## config.mk

```make
export PLATFORM = asap7
export DESIGN_NAME = uart_rx_core
export DESIGN_NICKNAME = d
export VERILOG_FILES = /design/src/rtl/uart_rx_core.sv
export SDC_FILE = /design/constraint.sdc
export NUM_CORES = 1
export LEC_CHECK = 0
export CAP_MARGIN = 10
export CORE_ASPECT_RATIO = 0.5
export CORE_UTILIZATION = 35
export CORNER = WC
export CTS_CLUSTER_SIZE = 16
export DETAILED_ROUTE_END_ITERATION = 10
export DONT_BUFFER_PORTS = 1
export HOLD_SLACK_MARGIN = 12.0
export SYNTH_ARGS = -nofsm -noshare
export SYNTH_HDL_FRONTEND = slang
export SYNTH_SLANG_ARGS = --single-unit
```

## constraint.sdc

```tcl
# times in ps, capacitances in fF
create_clock -name clk_i -period 480 [get_ports clk_i]
set_clock_uncertainty 5 [all_clocks]
set_input_delay 24 -clock clk_i [delete_from_list [all_inputs] [get_ports clk_i]]
set_output_delay 24 -clock clk_i [all_outputs]
set_load 1 [all_outputs]
```

## src/rtl/uart_rx_core.sv

```systemverilog
// -----------------------------------------------------------------------------
// uart_rx_core
//
// UART receive engine. It detects the start edge on an oversampled line,
// samples each bit at mid-period, and checks the configured parity and stop
// bits. Accepted frames are presented on a valid/ready handshake. Parity,
// framing and overrun conditions are reported as single-cycle pulses.
//
// Parameters
//   DATA_BITS    data bits per frame (5..9), LSB first
//   OVERSAMPLE   baud_tick_i pulses per bit period (even, 8..32)
//   PARITY_MODE  0 = none, 1 = even, 2 = odd
//   STOP_BITS    stop bits checked per frame (1 or 2)
//
// Optional feature macro
//   UART_RX_BREAK_DET_EN  adds brk_o and a BREAK state. A frame whose data
//                         bits, parity bit and first stop bit are all zero
//                         pulses brk_o instead of frame_err_o. The engine
//                         then waits for the line to be idle for a full bit
//                         period before it accepts another start edge.
//
// Ports
//   clk_i          system clock
//   rst_ni         asynchronous active-low reset
//   baud_tick_i    one-clk strobe at OVERSAMPLE x baud rate
//   rxd_i          asynchronous serial line, idle high
//   rx_data_o      received data word
//   rx_valid_o     rx_data_o holds an unconsumed frame
//   rx_ready_i     consumer accepts rx_data_o while rx_valid_o is high
//   parity_err_o   pulse: frame dropped because of a parity mismatch
//   frame_err_o    pulse: a stop bit was sampled low
//   overrun_err_o  pulse: good frame lost because rx_valid_o was still set
//   brk_o          pulse: break frame detected (UART_RX_BREAK_DET_EN only)
//   busy_o         high whenever the FSM is not in IDLE
// -----------------------------------------------------------------------------
module uart_rx_core #(
  parameter int DATA_BITS   = 8,
  parameter int OVERSAMPLE  = 16,
  parameter int PARITY_MODE = 1,
  parameter int STOP_BITS   = 1
) (
  input  logic                 clk_i,
  input  logic                 rst_ni,
  input  logic                 baud_tick_i,
  input  logic                 rxd_i,
  output logic [DATA_BITS-1:0] rx_data_o,
  output logic                 rx_valid_o,
  input  logic                 rx_ready_i,
  output logic                 parity_err_o,
  output logic                 frame_err_o,
  output logic                 overrun_err_o,
`ifdef UART_RX_BREAK_DET_EN
  output logic                 brk_o,
`endif
  output logic                 busy_o
);

  localparam int SCNT_W = $clog2(OVERSAMPLE);
  localparam int BCNT_W = 4;

  localparam logic [SCNT_W-1:0] SCNT_HALF = SCNT_W'(OVERSAMPLE / 2 - 1);
  localparam logic [SCNT_W-1:0] SCNT_LAST = SCNT_W'(OVERSAMPLE - 1);
  localparam logic [BCNT_W-1:0] DATA_LAST = BCNT_W'(DATA_BITS - 1);
  localparam logic [BCNT_W-1:0] STOP_LAST = BCNT_W'(STOP_BITS - 1);
  localparam logic              ODD_PAR   = (PARITY_MODE == 2);

`ifdef UART_RX_BREAK_DET_EN
  typedef enum logic [2:0] {IDLE, START, DATA, PARITY, STOP, BREAK} state_e;
`else
  typedef enum logic [2:0] {IDLE, START, DATA, PARITY, STOP} state_e;
`endif

  state_e                state_q;
  logic                  sync1_q;
  logic                  rxs_q;
  logic                  rxs_prev_q;
  logic [SCNT_W-1:0]     scnt_q;
  logic [BCNT_W-1:0]     bcnt_q;
  logic [DATA_BITS-1:0]  shreg_q;
  logic                  perr_q;
  logic                  ferr_q;
  logic                  done_q;
  logic [DATA_BITS-1:0]  rx_data_q;
  logic                  rx_valid_q;
  logic                  parity_err_q;
  logic                  frame_err_q;
  logic                  overrun_err_q;
  logic                  busy_q;

  logic [SCNT_W-1:0]     scnt_inc_d;
  logic [BCNT_W-1:0]     bcnt_inc_d;
  logic [DATA_BITS-1:0]  shreg_d;
  logic                  mid_tick;
  logic                  bit_tick;
  logic                  par_ok;

`ifdef UART_RX_BREAK_DET_EN
  logic                  par_bit_q;
  logic                  stop0_zero_q;
  logic                  brk_hit_q;
  logic                  brk_q;
  logic                  first_stop_zero;
  logic                  brk_now;
`endif

  // Sampling strobes and next-value helpers shared by the FSM.
  always_comb begin
    scnt_inc_d = scnt_q + 1'b1;
    bcnt_inc_d = bcnt_q + 1'b1;
    // Start bit is checked half a bit after the edge; every later bit is
    // checked one full bit period after the previous sample.
    mid_tick   = baud_tick_i && (scnt_q == SCNT_HALF);
    bit_tick   = baud_tick_i && (scnt_q == SCNT_LAST);
    shreg_d    = {rxs_q, shreg_q[DATA_BITS-1:1]};
    // XOR of all data bits and the parity bit: 0 for even, 1 for odd.
    par_ok     = ((^shreg_q) ^ rxs_q) == ODD_PAR;
  end

`ifdef UART_RX_BREAK_DET_EN
  // With a single stop bit the first stop bit is the sample being taken now.
  always_comb begin
    first_stop_zero = (bcnt_q == '0) ? !rxs_q : stop0_zero_q;
    brk_now         = (shreg_q == '0) && ((PARITY_MODE == 0) || !par_bit_q)
                      && first_stop_zero;
  end
`endif

  always_ff @(posedge clk_i or negedge rst_ni) begin
    if (!rst_ni) begin
      state_q       <= IDLE;
      sync1_q       <= 1'b1;
      rxs_q         <= 1'b1;
      rxs_prev_q    <= 1'b1;
      scnt_q        <= '0;
      bcnt_q        <= '0;
      shreg_q       <= '0;
      perr_q        <= 1'b0;
      ferr_q        <= 1'b0;
      done_q        <= 1'b0;
      rx_data_q     <= '0;
      rx_valid_q    <= 1'b0;
      parity_err_q  <= 1'b0;
      frame_err_q   <= 1'b0;
      overrun_err_q <= 1'b0;
      busy_q        <= 1'b0;
`ifdef UART_RX_BREAK_DET_EN
      par_bit_q     <= 1'b0;
      stop0_zero_q  <= 1'b0;
      brk_hit_q     <= 1'b0;
      brk_q         <= 1'b0;
`endif
    end else begin
      // Two-flop synchroniser plus one history flop for edge detection.
      sync1_q       <= rxd_i;
      rxs_q         <= sync1_q;
      rxs_prev_q    <= rxs_q;

      done_q        <= 1'b0;
      parity_err_q  <= 1'b0;
      frame_err_q   <= 1'b0;
      overrun_err_q <= 1'b0;
`ifdef UART_RX_BREAK_DET_EN
      brk_q         <= 1'b0;
`endif

      case (state_q)
        IDLE: begin
          // Requires a real 1->0 transition, so a line stuck low is ignored.
          if (rxs_prev_q && !rxs_q) begin
            scnt_q  <= '0;
            state_q <= START;
            busy_q  <= 1'b1;
          end
        end

        START: begin
          if (mid_tick) begin
            scnt_q <= '0;
            if (!rxs_q) begin
              bcnt_q  <= '0;
              perr_q  <= 1'b0;
              ferr_q  <= 1'b0;
              state_q <= DATA;
            end else begin
              // Start bit gone by mid-bit: glitch, silently drop it.
              state_q <= IDLE;
              busy_q  <= 1'b0;
            end
          end else if (baud_tick_i) begin
            scnt_q <= scnt_inc_d;
          end
        end

        DATA: begin
          if (bit_tick) begin
            scnt_q  <= '0;
            shreg_q <= shreg_d;
            if (bcnt_q == DATA_LAST) begin
              bcnt_q  <= '0;
              state_q <= (PARITY_MODE == 0) ? STOP : PARITY;
            end else begin
              bcnt_q <= bcnt_inc_d;
            end
          end else if (baud_tick_i) begin
            scnt_q <= scnt_inc_d;
          end
        end

        PARITY: begin
          if (bit_tick) begin
            scnt_q    <= '0;
            perr_q    <= !par_ok;
`ifdef UART_RX_BREAK_DET_EN
            par_bit_q <= rxs_q;
`endif
            bcnt_q    <= '0;
            state_q   <= STOP;
          end else if (baud_tick_i) begin
            scnt_q <= scnt_inc_d;
          end
        end

        STOP: begin
          if (bit_tick) begin
            scnt_q <= '0;
            ferr_q <= ferr_q | !rxs_q;
`ifdef UART_RX_BREAK_DET_EN
            if (bcnt_q == '0) begin
              stop0_zero_q <= !rxs_q;
            end
`endif
            if (bcnt_q == STOP_LAST) begin
              // Frame finished; the verdict is applied on the next clk while
              // the FSM is already free to look for the next start edge.
              bcnt_q  <= '0;
              done_q  <= 1'b1;
`ifdef UART_RX_BREAK_DET_EN
              brk_hit_q <= brk_now;
              if (brk_now) begin
                state_q <= BREAK;
              end else begin
                state_q <= IDLE;
                busy_q  <= 1'b0;
              end
`else
              state_q <= IDLE;
              busy_q  <= 1'b0;
`endif
            end else begin
              bcnt_q <= bcnt_inc_d;
            end
          end else if (baud_tick_i) begin
            scnt_q <= scnt_inc_d;
          end
        end

`ifdef UART_RX_BREAK_DET_EN
        BREAK: begin
          // scnt counts consecutive high ticks; any low tick restarts it.
          if (baud_tick_i) begin
            if (!rxs_q) begin
              scnt_q <= '0;
            end else if (scnt_q == SCNT_LAST) begin
              scnt_q  <= '0;
              state_q <= IDLE;
              busy_q  <= 1'b0;
            end else begin
              scnt_q <= scnt_inc_d;
            end
          end
        end
`endif

        default: begin
          state_q <= IDLE;
          busy_q  <= 1'b0;
        end
      endcase

      // Handshake. A load in the same cycle below overrides this clear, which
      // gives the consume-and-reload behaviour on a simultaneous completion.
      if (rx_valid_q && rx_ready_i) begin
        rx_valid_q <= 1'b0;
      end

      if (done_q) begin
`ifdef UART_RX_BREAK_DET_EN
        if (brk_hit_q) begin
          brk_q <= 1'b1;
        end else
`endif
        if (ferr_q) begin
          frame_err_q <= 1'b1;
        end else if (perr_q) begin
          parity_err_q <= 1'b1;
        end else if (rx_valid_q && !rx_ready_i) begin
          overrun_err_q <= 1'b1;
        end else begin
          rx_data_q  <= shreg_q;
          rx_valid_q <= 1'b1;
        end
      end
    end
  end

  assign rx_data_o     = rx_data_q;
  assign rx_valid_o    = rx_valid_q;
  assign parity_err_o  = parity_err_q;
  assign frame_err_o   = frame_err_q;
  assign overrun_err_o = overrun_err_q;
  assign busy_o        = busy_q;
`ifdef UART_RX_BREAK_DET_EN
  assign brk_o         = brk_q;
`endif

endmodule

```

* After elaboration in Yosys (flattened, before gate mapping)
Index checks and enable logic that the tools add are counted.
Word-level totals: flip-flop bits (word level) 38, input bits 5, output and inout bits 13, word-level logic and storage cells 115
Cells by class: add/subtract/negate cells 2, equal/unequal tests 16, mux-type cells 51, bitwise gates (word level) 6, reductions and logical operators 24
Operator list (number):
- 4-bit two-way mux | 11
- 1-bit two-way mux | 26
- 3-bit two-way mux | 7
- 2-bit inequality test (second input constant) | 9
- 4-bit case mux with 4 select lines | 1
- 3-bit case mux with 5 select lines | 1
- 4-bit case mux with 3 select lines | 1
- 4-bit AND reduction | 3
- 6-bit AND reduction | 2
- 4-bit by 1-bit adder with 4-bit output (second input constant) | 2
- 4-bit by 3-bit == test with 1-bit output (second input constant) | 2
- 8-bit parity | 1
- 7-bit AND reduction | 1
- 3-bit by 2-bit == test with 1-bit output (second input constant) | 2
- 1-bit logical AND | 5
- 4-bit == test (second input constant) | 1
- 4-bit logical NOT | 1
- 1-bit inverter | 4
- 1-bit case mux with 2 select lines | 2
- 1-bit case mux with 4 select lines | 1
- 2-bit AND reduction | 2
- 2-bit nonzero test | 2
- 4-bit nonzero test | 1
- 3-bit by 1-bit == test with 1-bit output (second input constant) | 1
- 9 further kinds | 10

* Longest topological paths before layout
Gate-level depths: netlist of the first run.
depth in word-level cells 6, mapped depth 8, gate-level depth less buffers 5

* Worst setup path before layout of the first run
Ideal clock, no wire load.
path kind register -> register, from reg state_q[2], to reg state_q[2], setup time 36.7 ps, arrival 360.9 ps, required time 438.3 ps, slack 77.5 ps, cell stages (with the launch flop) 7, buffers on the path 1, period minus slack after synthesis 402.5 ps, cells stage by stage DFFASRHQNx1 BUFx3 NAND3x1 AO21x2 OA211x2 OA211x2 AOI21x1
On the way: word-level cells in the longest chain between the ends 3, elaborated cells on any way between the ends 14, classes of those cells 11 x eq/ne; 1 x mux; 2 x reduce/logical
RTL lines:
- start: declaration | RTL line 73 | state_e state_q;
- start signal: assignment | RTL line 200 | state_q <= (PARITY_MODE == 0) ? STOP : PARITY;
- 3-bit == test (tied with other cells) | RTL line 166 | case (state_q)
- 2-bit inequality test (no source line)
- 7-bit AND reduction (no source line)
Parallel ways exist; a longest one is shown, timed or not. A chain may end at the register's enable or synchronous reset.

* Final worst setup path of the first run
from reg state_q[2], to reg scnt_q[1]
On the way: word-level cells in the longest chain between the ends 4, elaborated cells on any way between the ends 10, classes of those cells 5 x eq/ne; 1 x mux; 4 x reduce/logical
RTL lines:
- 3-bit == test or 3-bit by 2-bit == test with 1-bit output (tied branches) | RTL line 166
- 3-bit OR reduction (no source line)
- 3-bit nonzero test (no source line)
- 2-bit AND reduction (no source line)
- end signal: assignment | RTL line 190 | scnt_q <= scnt_inc_d;
- end signal: assignment | RTL line 205 | scnt_q <= scnt_inc_d;
- end signal: assignment | RTL line 219 | scnt_q <= scnt_inc_d;
- end: declaration | RTL line 77 | logic [SCNT_W-1:0] scnt_q;
Parallel ways exist; a longest one is shown, timed or not.

==> results.ini, run 1 <==
[clocking]
clock_path_buffers = 2
htree_levels = 2
clkSlewWorstSetupHoldPaths_ps = 37
cts_tree = built
cts_buffers = 5
root_buffer = BUFx4
clk_latency_ps = 81
clock-sinks = 38

[logic_synthesis]
yosysTopAreaCell = DFFASRHQNx1
synth_area_leaders = DFFASRHQNx1, NAND2x1, OA21x2
ys_types = 36
synthFlopType = DFFASRHQNx1
synth_top_cell_area_share_pct = 46.6
syn_area_um2 = 30.9
avgSynthCellArea_um2 = 0.146
ys_seq_elements = 38
synth-seq-area-share_pct = 46.6
synth_most_common_cell = DFFASRHQNx1
yosys-top-cells-count = DFFASRHQNx1, INVx1, NAND2x1
async_reset_ff_share_pct = 100
yosys_warnings = 1
netlist_instances = 212

[final_layout]
finalNetCount = 271
areaGrowthSynthToFinish_pct = 14.2
fin_area_um2 = 35.3
drive_gt1_share_pct = 30.7
antenna_cells = 0
finalCoreUtilization_pct = 41.2
nFillCells = 408

[placed_design]
dp_hpwl_um = 355
port_buffers = 0
placed_cell_area_um2 = 33.2
place_congestion = 0.551

[grt]
grt.total_usage_pct = 4.74
grt_pass1_vias = 1764
grt_overflow = 0
grt_max_degree = 39
grt_pass1_wl_um = 809

[timing]
hold_violations = 0
min_period_ps = 454
fmax_ghz = 2.20
fin_tns_setup_ps = 0
rsz0062_at_grt = false
slew_violations = 0
fin_crit_sh_pct = 94.5
setup-violations-final = 0
slew_headroom_pct = 54.5
tightest_slew_ps = 146

[critical_path]
crit_required_ps = 529
cp.arrival_ps = 503
slowest_stage = DFFASRHQNx1
path_cells = NAND3x1, AO21x2, OA21x2, AND5x1, BUFx2, AO21x1
slowest_delay_ps = 149
path_class = reg2reg
path_max_fanout = 10
critPathCaptureType = flip-flop
startpoint_type = flip-flop

[routing]
wl_um = 492
dr.first_iter.drc_count = 40
wire_per_inst_um = 1.56
detail-route-antenna-nets = 0
vias = 1960
avgViaCountPerCell = 6.22
first_pass_iters = 4
remaining_drc_errors = 0

[worst_hold_path]
min_path_type = in2reg

[pwr]
power-per-cell-area_nw_per_um2 = 5720
ir_drop_uv = 1220
finalPower_w = 0.000202
leakage_nw = 343

[die]
dieArea_um2 = 132
start_util_pct = 36.1
die_w_um = 15.3
die_y_um = 8.65
io-pin-count = 18
rows = 24
core-area_um2 = 85.7

[flow_run]
maxCapViolCount = 0

[run_status]
outcome = completed

## final timing paths
path / cells past startpoint / slack, ps / startpoint / end
worst max-delay path: 6 / 26 / state_q[2]$_DFFE_PN0P_ / scnt_q[1]$_DFFE_PN0P_
worst min-delay path: 3 / 16 / baud_tick_i / scnt_q[0]$_DFFE_PN0P_
worst max register to register: 6 / 26 / state_q[2]$_DFFE_PN0P_ / scnt_q[1]$_DFFE_PN0P_
worst min register to register: 1 / 58 / sync1_q$_DFF_PN1_ / rxs_q$_DFF_PN1_
max in group asynchronous: 5 / 383 / rst_ni / rxs_prev_q$_DFF_PN1_
min in group asynchronous: 5 / 25 / rst_ni / rx_data_o[2]$_DFFE_PN0P_
## per-stage QoR
stage | hold WS, ps | std cells | worst slack (ps)
floorplan | -23.8 | 249 | 77.5
global placement | -20.1 | 290 | 42.8
detailed placement | -20.1 | 290 | 34.7
CTS | 14.7 | 315 | 28.2
global route | 13.8 | 315 | 10.5
finish | 16.4 | 315 | 26.3
## power by group
part           internal [W]  total [W]  switching [W]
clock network     0.0000172  0.0000439      0.0000267
registers         0.0000624  0.0000731      0.0000106
logic             0.0000400  0.0000851      0.0000449
## placed cells by master (no fill, tap or decap), types with 2 or more instances in the layout
master       Yosys  layout
INVx1           27      27
AO32x1           2       2
OA31x2           2       2
BUFx2            3      21
OR3x1            4       4
XNOR2x2          8       8
AOI21x1         10      10
BUFx6f           1       2
AND3x1           9       9
NOR2x1          12      12
AND5x1           2       2
AO21x1           5       5
INVx3            0       2
BUFx4            0       5
TIEHIx1          1      38
INVx2            2       2
OA211x2          5       5
DFFASRHQNx1     38      38
OAI21x1          7       7
OR5x1            2       2
AND4x1           4       4
OR2x2            5       5
OA21x2          13      13
AND2x2          11      11
NAND2x1         18      18
NAND3x1          2       2
## cell type report
class	count	area [um^2]	area share, %
clock inverter	3	0.248	0.702
tap	48	1.40	3.96
tie	38	1.66	4.70
clock buffer	5	0.510	1.44
multi-input combinational	131	14.0	39.6
timing repair buffer	23	1.82	5.16
sequential	38	14.4	40.8
inverter	29	1.30	3.67
## what timing repair did
item                                   in CTS  in global routing
setup endpoints to repair                   0                  0
endpoints found under the hold margin      55                  0
setup buffers                               0                  0
hold buffers                               17                  0
## state kept, by name, indices dropped and copies added, names as in the netlist, 3 cells and up
signal     cells
rx_data_o      8
state_q        3
scnt_q         4
bcnt_q         4
shreg_q        8
## routing by layer
metal  up-vias  wire length, um  track usage [%]  share of wire [%]
M7           -                0                0                  0
M4          14               35             1.00                7.1
M1         767                -                -                  -
M5           0               15             1.77                3.0
M6           0                0                0                  0
M2        1078              210             11.9                 43
M3         101              230             8.58                 47
## critical path, delay by kind of cell, from the launching register on
kind,cells,cell delay (ps)
AND/OR/NAND/NOR,2,128
flip-flops,1,149
AO/OA/AOI/OAI,3,116
buffers and inverters,1,28
## kinds of logic after synthesis
logic type,after synthesis,share of synthesized area [%]
AOI/OAI and AO/OA,49,18.4
DFF,38,46.6
and+or+nand+nor,73,22.1
xor gates and xnor gates,9,4.67
other,1,0.141
buffers and inverters,42,8.11
Power figures use the tool's default switching activity.
==> inputs of run 2 (changes only) <==
==> constraint.sdc (replaced) <==
# times in ps, capacitances in fF
create_clock -name clk_i -period 560 [get_ports clk_i]
set_clock_uncertainty 5 [all_clocks]
set_input_delay 28 -clock clk_i [delete_from_list [all_inputs] [get_ports clk_i]]
set_output_delay 28 -clock clk_i [all_outputs]
set_load 1 [all_outputs]
==> results.ini, run 2 (same netlist as run 1, synthesis figures left out) <==
[timing]
tightest_slew_ps = 148  ; +2.35 ps
fin_crit_sh_pct = 83.2  ; -11 points
fin_tns_setup_ps = 0  ; unchanged
min_period_ps = 466  ; +12.2 ps
hold_violations = 0  ; unchanged
rsz0062_at_grt = false
fmax_ghz = 2.15  ; -2.6%
slew_headroom_pct = 53.7  ; -0.74 points
slew_violations = 0  ; unchanged
setup-violations-final = 0  ; unchanged

[final_layout]
drive_gt1_share_pct = 29.1  ; -1.6 points
multi_input_area_um2 = 14.0  ; unchanged
nFillCells = 420  ; +2.9%
areaGrowthSynthToFinish_pct = 12.8
antenna_cells = 0  ; unchanged
instances_no_fill = 309  ; -1.9%
register_area_um2 = 14.4  ; unchanged
final_cell_mix = DFFASRHQNx1, TIEHIx1, INVx1
finalNetCount = 265  ; -2.2%

[critical_path]
path_max_fanout = 9  ; -1
timing.rr.end = scnt_q[1]$_DFFE_PN0P_
crit_required_ps = 608  ; +79 ps
slowest_stage = DFFASRHQNx1
worst_r2r_startpoint = state_q[2]$_DFFE_PN0P_
startpoint_type = flip-flop
critPathMostFrequentCell = BUFx2
path_cells = BUFx2, AND3x1, AO22x2, AND5x1, BUFx2, AO21x1
path_class = reg2reg
cp.arrival_ps = 514  ; +11 ps
ff2ff_path_depth = 6  ; unchanged
worst-r2r-setup-slack_ps = 94  ; +68 ps
critPathCaptureType = flip-flop
slowest_delay_ps = 142  ; -6 ps

[clocking]
clock-sinks = 38  ; unchanged
clock_path_buffers = 2  ; unchanged
cts_setup_buffers = 0  ; unchanged
htree_levels = 2  ; unchanged
cts-hold-fix-buffers = 16  ; -1
clk_latency_ps = 82  ; about the same
root_buffer = BUFx4
cts_buffers = 5  ; unchanged
clkSlewWorstSetupHoldPaths_ps = 37  ; about the same
cts_tree = built

[die]
core-area_um2 = 85.7  ; unchanged
io-pin-count = 18  ; unchanged
rows = 24  ; unchanged
start_util_pct = 36.1  ; unchanged
die_w_um = 15.3  ; unchanged
dieArea_um2 = 132  ; unchanged
die_y_um = 8.65  ; unchanged

[grt]
grt_pass1_vias = 1851  ; +4.9%
grt_overflow = 0  ; unchanged
grt_max_degree = 39  ; unchanged
grt_pass1_wl_um = 846  ; +4.6%
grt.total_usage_pct = 4.89  ; +0.15 points

[run_status]
outcome = completed

[pwr]
internal_power_w = 0.000101  ; -16%
clock_power_share_pct = 21.8  ; about the same
p_switching_w = 0.0000698  ; -15%
swShare_pct = 40.9  ; +0.19 points
ir_drop_uv = 1240  ; +1.7%
leakage_nw = 334  ; -2.6%
power-per-cell-area_nw_per_um2 = 4900  ; -14%
pwr-share-seq_pct = 36.6  ; +0.5 points
p_comb_share_pct = 41.6  ; -0.5 points

[routing]
vias = 1957  ; -0.15%
route.m3.wl_um = 233  ; +1.3%
wire_per_inst_um = 1.59  ; +1.9%
wl_um = 492  ; unchanged
m2_length_um = 212  ; +0.95%
remaining_drc_errors = 0  ; unchanged
wl_m4_um = 31  ; -11%
dr.first_iter.drc_count = 52  ; +30%
first_pass_iters = 4  ; unchanged
detail-route-antenna-nets = 0  ; unchanged
avgViaCountPerCell = 6.33  ; +1.8%

[placed_design]
dp_hpwl_um = 361  ; +1.8%
dp_cells = 285  ; -1.7%
port_buffers = 0  ; unchanged
place_congestion = 0.549  ; -0.53%

[worst_hold_path]
whs_path_depth = 4  ; +1
hold_end = sync1_q$_DFF_PN1_
hp-start = rxd_i
min_path_type = in2reg

[flow_run]
maxCapViolCount = 0  ; unchanged

run 2: changes by cell type in the layout (fill, tap and decap cells not counted), sizes merged:
cell  delta
BUF      -6
run 2: power groups by stage:
| stage | sequential [W] | combinational [W] | clock, W |
|---|---|---|---|
| finish | 0.0000626 | 0.0000710 | 0.0000372 |
| global route | 0.0000632 | 0.0000745 | 0.0000401 |
| CTS | 0.0000626 | 0.0000706 | 0.0000381 |
| detailed placement | 0.0000639 | 0.0000672 | 0 |
| global placement | 0.0000638 | 0.0000660 | 0 |
| floorplan | 0.0000594 | 0.0000671 | 0 |
run 2: layer usage:
metal | vias to the layer above | share of wire, % | global-route usage (%)
M3 | 78 | 47 | 9.38
M2 | 1108 | 43 | 11.5
M1 | 755 | - | -
M6 | 0 | 0 | 0
M7 | - | 0 | 0
M4 | 16 | 6.3 | 1.18
M5 | 0 | 3.0 | 1.80
run 2: layout make-up:
cell class,instances,share of cell area (%)
Clock inverter,3,0.710
Timing Repair Buffer,17,3.97
Tie cell,38,4.76
Multi-Input combinational cell,131,40.1
Inverter,29,3.72
Tap cell,48,4.01
Clock buffer,5,1.46
Sequential cell,38,41.3
run 2: how the worst max path moves through the flow:
stage / startpoint / to / slack (ps)
3_3_place_gp: state_q[2]$_DFFE_PN0P_ / bcnt_q[2]$_DFFE_PN0P_ / 121
2_1_floorplan: state_q[2]$_DFFE_PN0P_ / state_q[2]$_DFFE_PN0P_ / 157
5_1_grt: state_q[2]$_DFFE_PN0P_ / scnt_q[1]$_DFFE_PN0P_ / 83
4_1_cts: state_q[2]$_DFFE_PN0P_ / scnt_q[1]$_DFFE_PN0P_ / 96
3_5_place_dp: state_q[2]$_DFFE_PN0P_ / bcnt_q[2]$_DFFE_PN0P_ / 114
6_report: state_q[2]$_DFFE_PN0P_ / scnt_q[1]$_DFFE_PN0P_ / 94
run 2: stage by stage:
step	hold slack [ps]	area, um^2	utilization, %	setup slack (ps)	total power (W)
finish	16.8	34.9	40.7	94.0	0.000171
global route	13.6	34.9	40.7	83.5	0.000178
CTS	14.7	34.9	40.7	96.1	0.000171
detailed placement	-14.9	32.8	38.3	114	0.000131
global placement	-14.7	32.8	38.3	121	0.000130
floorplan	-19.8	32.6	-	157	0.000127
run 2: critical path: cells and delay by family, from the launching register on:
kind / cells / cell delay [ps]
AND/OR/NAND/NOR: 2 / 121
AO/OA/AOI/OAI: 2 / 75
flip-flops: 1 / 142
buffers and inverters: 2 / 93
==> inputs of run 3 (changes only) <==
--- a/config.mk
+++ b/config.mk
@@ -5,6 +5,7 @@
 export SDC_FILE = /design/constraint.sdc
 export NUM_CORES = 1
 export LEC_CHECK = 0
+export ABC_AREA = 1
 export CAP_MARGIN = 10
 export CORE_ASPECT_RATIO = 0.5
 export CORE_UTILIZATION = 35
==> constraint.sdc (replaced) <==
# times in ps, capacitances in fF
create_clock -name clk_i -period 390 [get_ports clk_i]
set_clock_uncertainty 5 [all_clocks]
set_input_delay 19.5 -clock clk_i [delete_from_list [all_inputs] [get_ports clk_i]]
set_output_delay 19.5 -clock clk_i [all_outputs]
set_load 1 [all_outputs]
==> results.ini, run 3 <==
[logic_synthesis]
synth-seq-area-share_pct = 45.2  ; -1.3 points
synthFlopType = DFFASRHQNx1
async_reset_ff_share_pct = 100  ; unchanged
synth_top_cell_area_share_pct = 45.2  ; -1.3 points
ys_types = 25  ; -31%
synth_area_leaders = DFFASRHQNx1, OAI21x1, AO21x1
ys_seq_elements = 38  ; unchanged
yosysTopAreaCell = DFFASRHQNx1
synth_most_common_cell = DFFASRHQNx1
netlist_instances = 227  ; +7.1%
yosys-top-cells-count = DFFASRHQNx1, INVx1, OAI21x1
syn_area_um2 = 31.9  ; +3.0%
yosys_warnings = 1  ; unchanged
avgSynthCellArea_um2 = 0.140  ; -3.8%

[worst_hold_path]
hp-start = baud_tick_i
whs_path_depth = 5  ; +1
hold_end = scnt_q[0]$_DFFE_PN0P_
min_path_type = in2reg

[grt]
grt_max_degree = 39  ; unchanged
grt_overflow = 0  ; unchanged
grt.total_usage_pct = 5.06  ; +0.17 points
grt_pass1_vias = 2054  ; +11%
grt_pass1_wl_um = 898  ; +6.1%

[clocking]
htree_levels = 2  ; unchanged
clock_path_buffers = 2  ; unchanged
clkSlewWorstSetupHoldPaths_ps = 35  ; -2 ps
cts_tree = built
cts_buffers = 5  ; unchanged
root_buffer = BUFx4
clk_latency_ps = 82  ; about the same
clock-sinks = 38  ; unchanged

[final_layout]
areaGrowthSynthToFinish_pct = 25.8
final_cell_mix = BUFx2, DFFASRHQNx1, TIEHIx1
fin_area_um2 = 40.1  ; +15%
final_common_cell = BUFx2
drive_gt1_share_pct = 32.5  ; +3.4 points
finalNetCount = 330  ; +25%
antenna_cells = 0  ; unchanged

[timing]
min_period_ps = 390  ; -76.0 ps
fin_crit_sh_pct = 100  ; +17 points
tightest_slew_ps = 127  ; -20.9 ps
slew_headroom_pct = 60.3  ; +6.5 points
fin_hold_ws_ps = 14.6  ; -2.14 ps
rsz0062_at_grt = true
setup-violations-final = 0  ; unchanged
fmax_ghz = 2.56  ; +19%
hold_violations = 0  ; unchanged
slew_violations = 0  ; unchanged
fin_tns_setup_ps = 0  ; unchanged

[die]
io-pin-count = 18  ; unchanged
dieArea_um2 = 135  ; +2.4%
die_y_um = 8.75  ; +1.1%
rows = 24  ; unchanged
core-area_um2 = 87.1  ; +1.6%
die_w_um = 15.5  ; +1.3%
start_util_pct = 36.6  ; +0.47 points

[critical_path]
path_max_fanout = 5  ; -4
critPathCaptureType = flip-flop
crit_required_ps = 441  ; -167 ps
timing.rr.end = state_q[0]$_DFFE_PN0P_
worst_r2r_startpoint = state_q[0]$_DFFE_PN0P_
worst-r2r-setup-slack_ps = 0.04  ; -94 ps
path_class = reg2reg
ff2ff_path_depth = 7  ; +1
startpoint_type = flip-flop
cp.arrival_ps = 441  ; -73 ps

[routing]
wl_um = 525  ; +6.7%
vias = 2130  ; +8.8%
detail-route-antenna-nets = 0  ; unchanged
first_pass_iters = 4  ; unchanged
wire_per_inst_um = 1.40  ; -12%
remaining_drc_errors = 0  ; unchanged
dr.first_iter.drc_count = 77  ; +48%
avgViaCountPerCell = 5.70  ; -10%

[pwr]
power-per-cell-area_nw_per_um2 = 7700  ; +57%
finalPower_w = 0.000309  ; +81%
leakage_nw = 453  ; +36%
ir_drop_uv = 1920  ; +55%

[flow_run]
maxCapViolCount = 0  ; unchanged

[placed_design]
placed_cell_area_um2 = 37.2  ; +13%
place_congestion = 0.551  ; +0.42%
dp_hpwl_um = 398  ; +10%
port_buffers = 0  ; unchanged

[run_status]
outcome = completed

-- run 3: timing repair --
action,CTS,global route
hold endpoints to repair,46,0
setup endpoints to repair,7,13
hold buffers,16,0
setup buffers,0,6
pin swaps,1,11
-- run 3: power by group --
part	internal (W)	switching [W]	leakage [nW]	total (W)
combinational	0.0000777	0.0000855	347	0.000164
clock	0.0000211	0.0000321	12.1	0.0000531
sequential	0.0000821	0.00000960	93.0	0.0000918
-- run 3: logic make-up after synthesis --
group	count (synthesis)	share of synthesized area (%)
AND/OR/NAND/NOR	72	22.2
AO/OA/AOI/OAI	59	19.2
buffers and inverters	45	7.19
flip-flops	38	45.2
XOR/XNOR	12	6.04
other	1	0.137
-- run 3: cell type report --
class	count	area, um^2
clock buffers	5	0.510
fillers	435	47.1
inverters	41	1.97
repair buffers	58	4.67
clock inverters	3	0.248
multi-input cells	143	15.2
tie cells	38	1.66
well taps	48	1.40
flip-flops and latches	38	14.4
-- run 3: worst max-delay path by stage --
stage | from | endpoint | slack, ps | cells past startpoint
after CTS | state_q[0]$_DFFE_PN0P_ | bcnt_q[2]$_DFFE_PN0P_ | -0.9 | 8
after global routing | state_q[1]$_DFFE_PN0P_ | state_q[0]$_DFFE_PN0P_ | -11 | 6
final | state_q[0]$_DFFE_PN0P_ | state_q[0]$_DFFE_PN0P_ | 0.04 | 7
after global placement | state_q[0]$_DFFE_PN0P_ | state_q[0]$_DFFE_PN0P_ | -0.6 | 6
after floorplan | state_q[1]$_DFFE_PN0P_ | shreg_q[7]$_DFFE_PN0P_ | 4 | 7
after detailed placement | state_q[0]$_DFFE_PN0P_ | state_q[0]$_DFFE_PN0P_ | -2 | 6
-- run 3: worst max-delay path: stages, from the launching register on --
cell and delay [ps]:
DFFASRHQNx1 127, BUFx3 48, AND3x2 32, BUFx6f 29, AOI21x1 22, NAND2x1 30, OR2x2 49, OAI21x1 21
-- run 3: through the flow --
step | worst slack, ps | cells | utilization [%]
2_1_floorplan | 4.31 | 264 | -
6_report | 0.0439 | 374 | 46.0
3_5_place_dp | -1.98 | 344 | 42.7
4_1_cts | -0.896 | 368 | 45.1
5_1_grt | -11.4 | 374 | 46.0
3_3_place_gp | -0.634 | 344 | 42.7
-- run 3: layer usage --
metal | vias to the layer above | GRT usage (%) | routed length [um]
M1 | 871 | - | -
M2 | 1161 | 11.4 | 218
M3 | 81 | 9.90 | 249
M4 | 17 | 1.78 | 39
M5 | 0 | 1.56 | 17
M6 | 0 | 0 | 0
M7 | - | 0 | 0
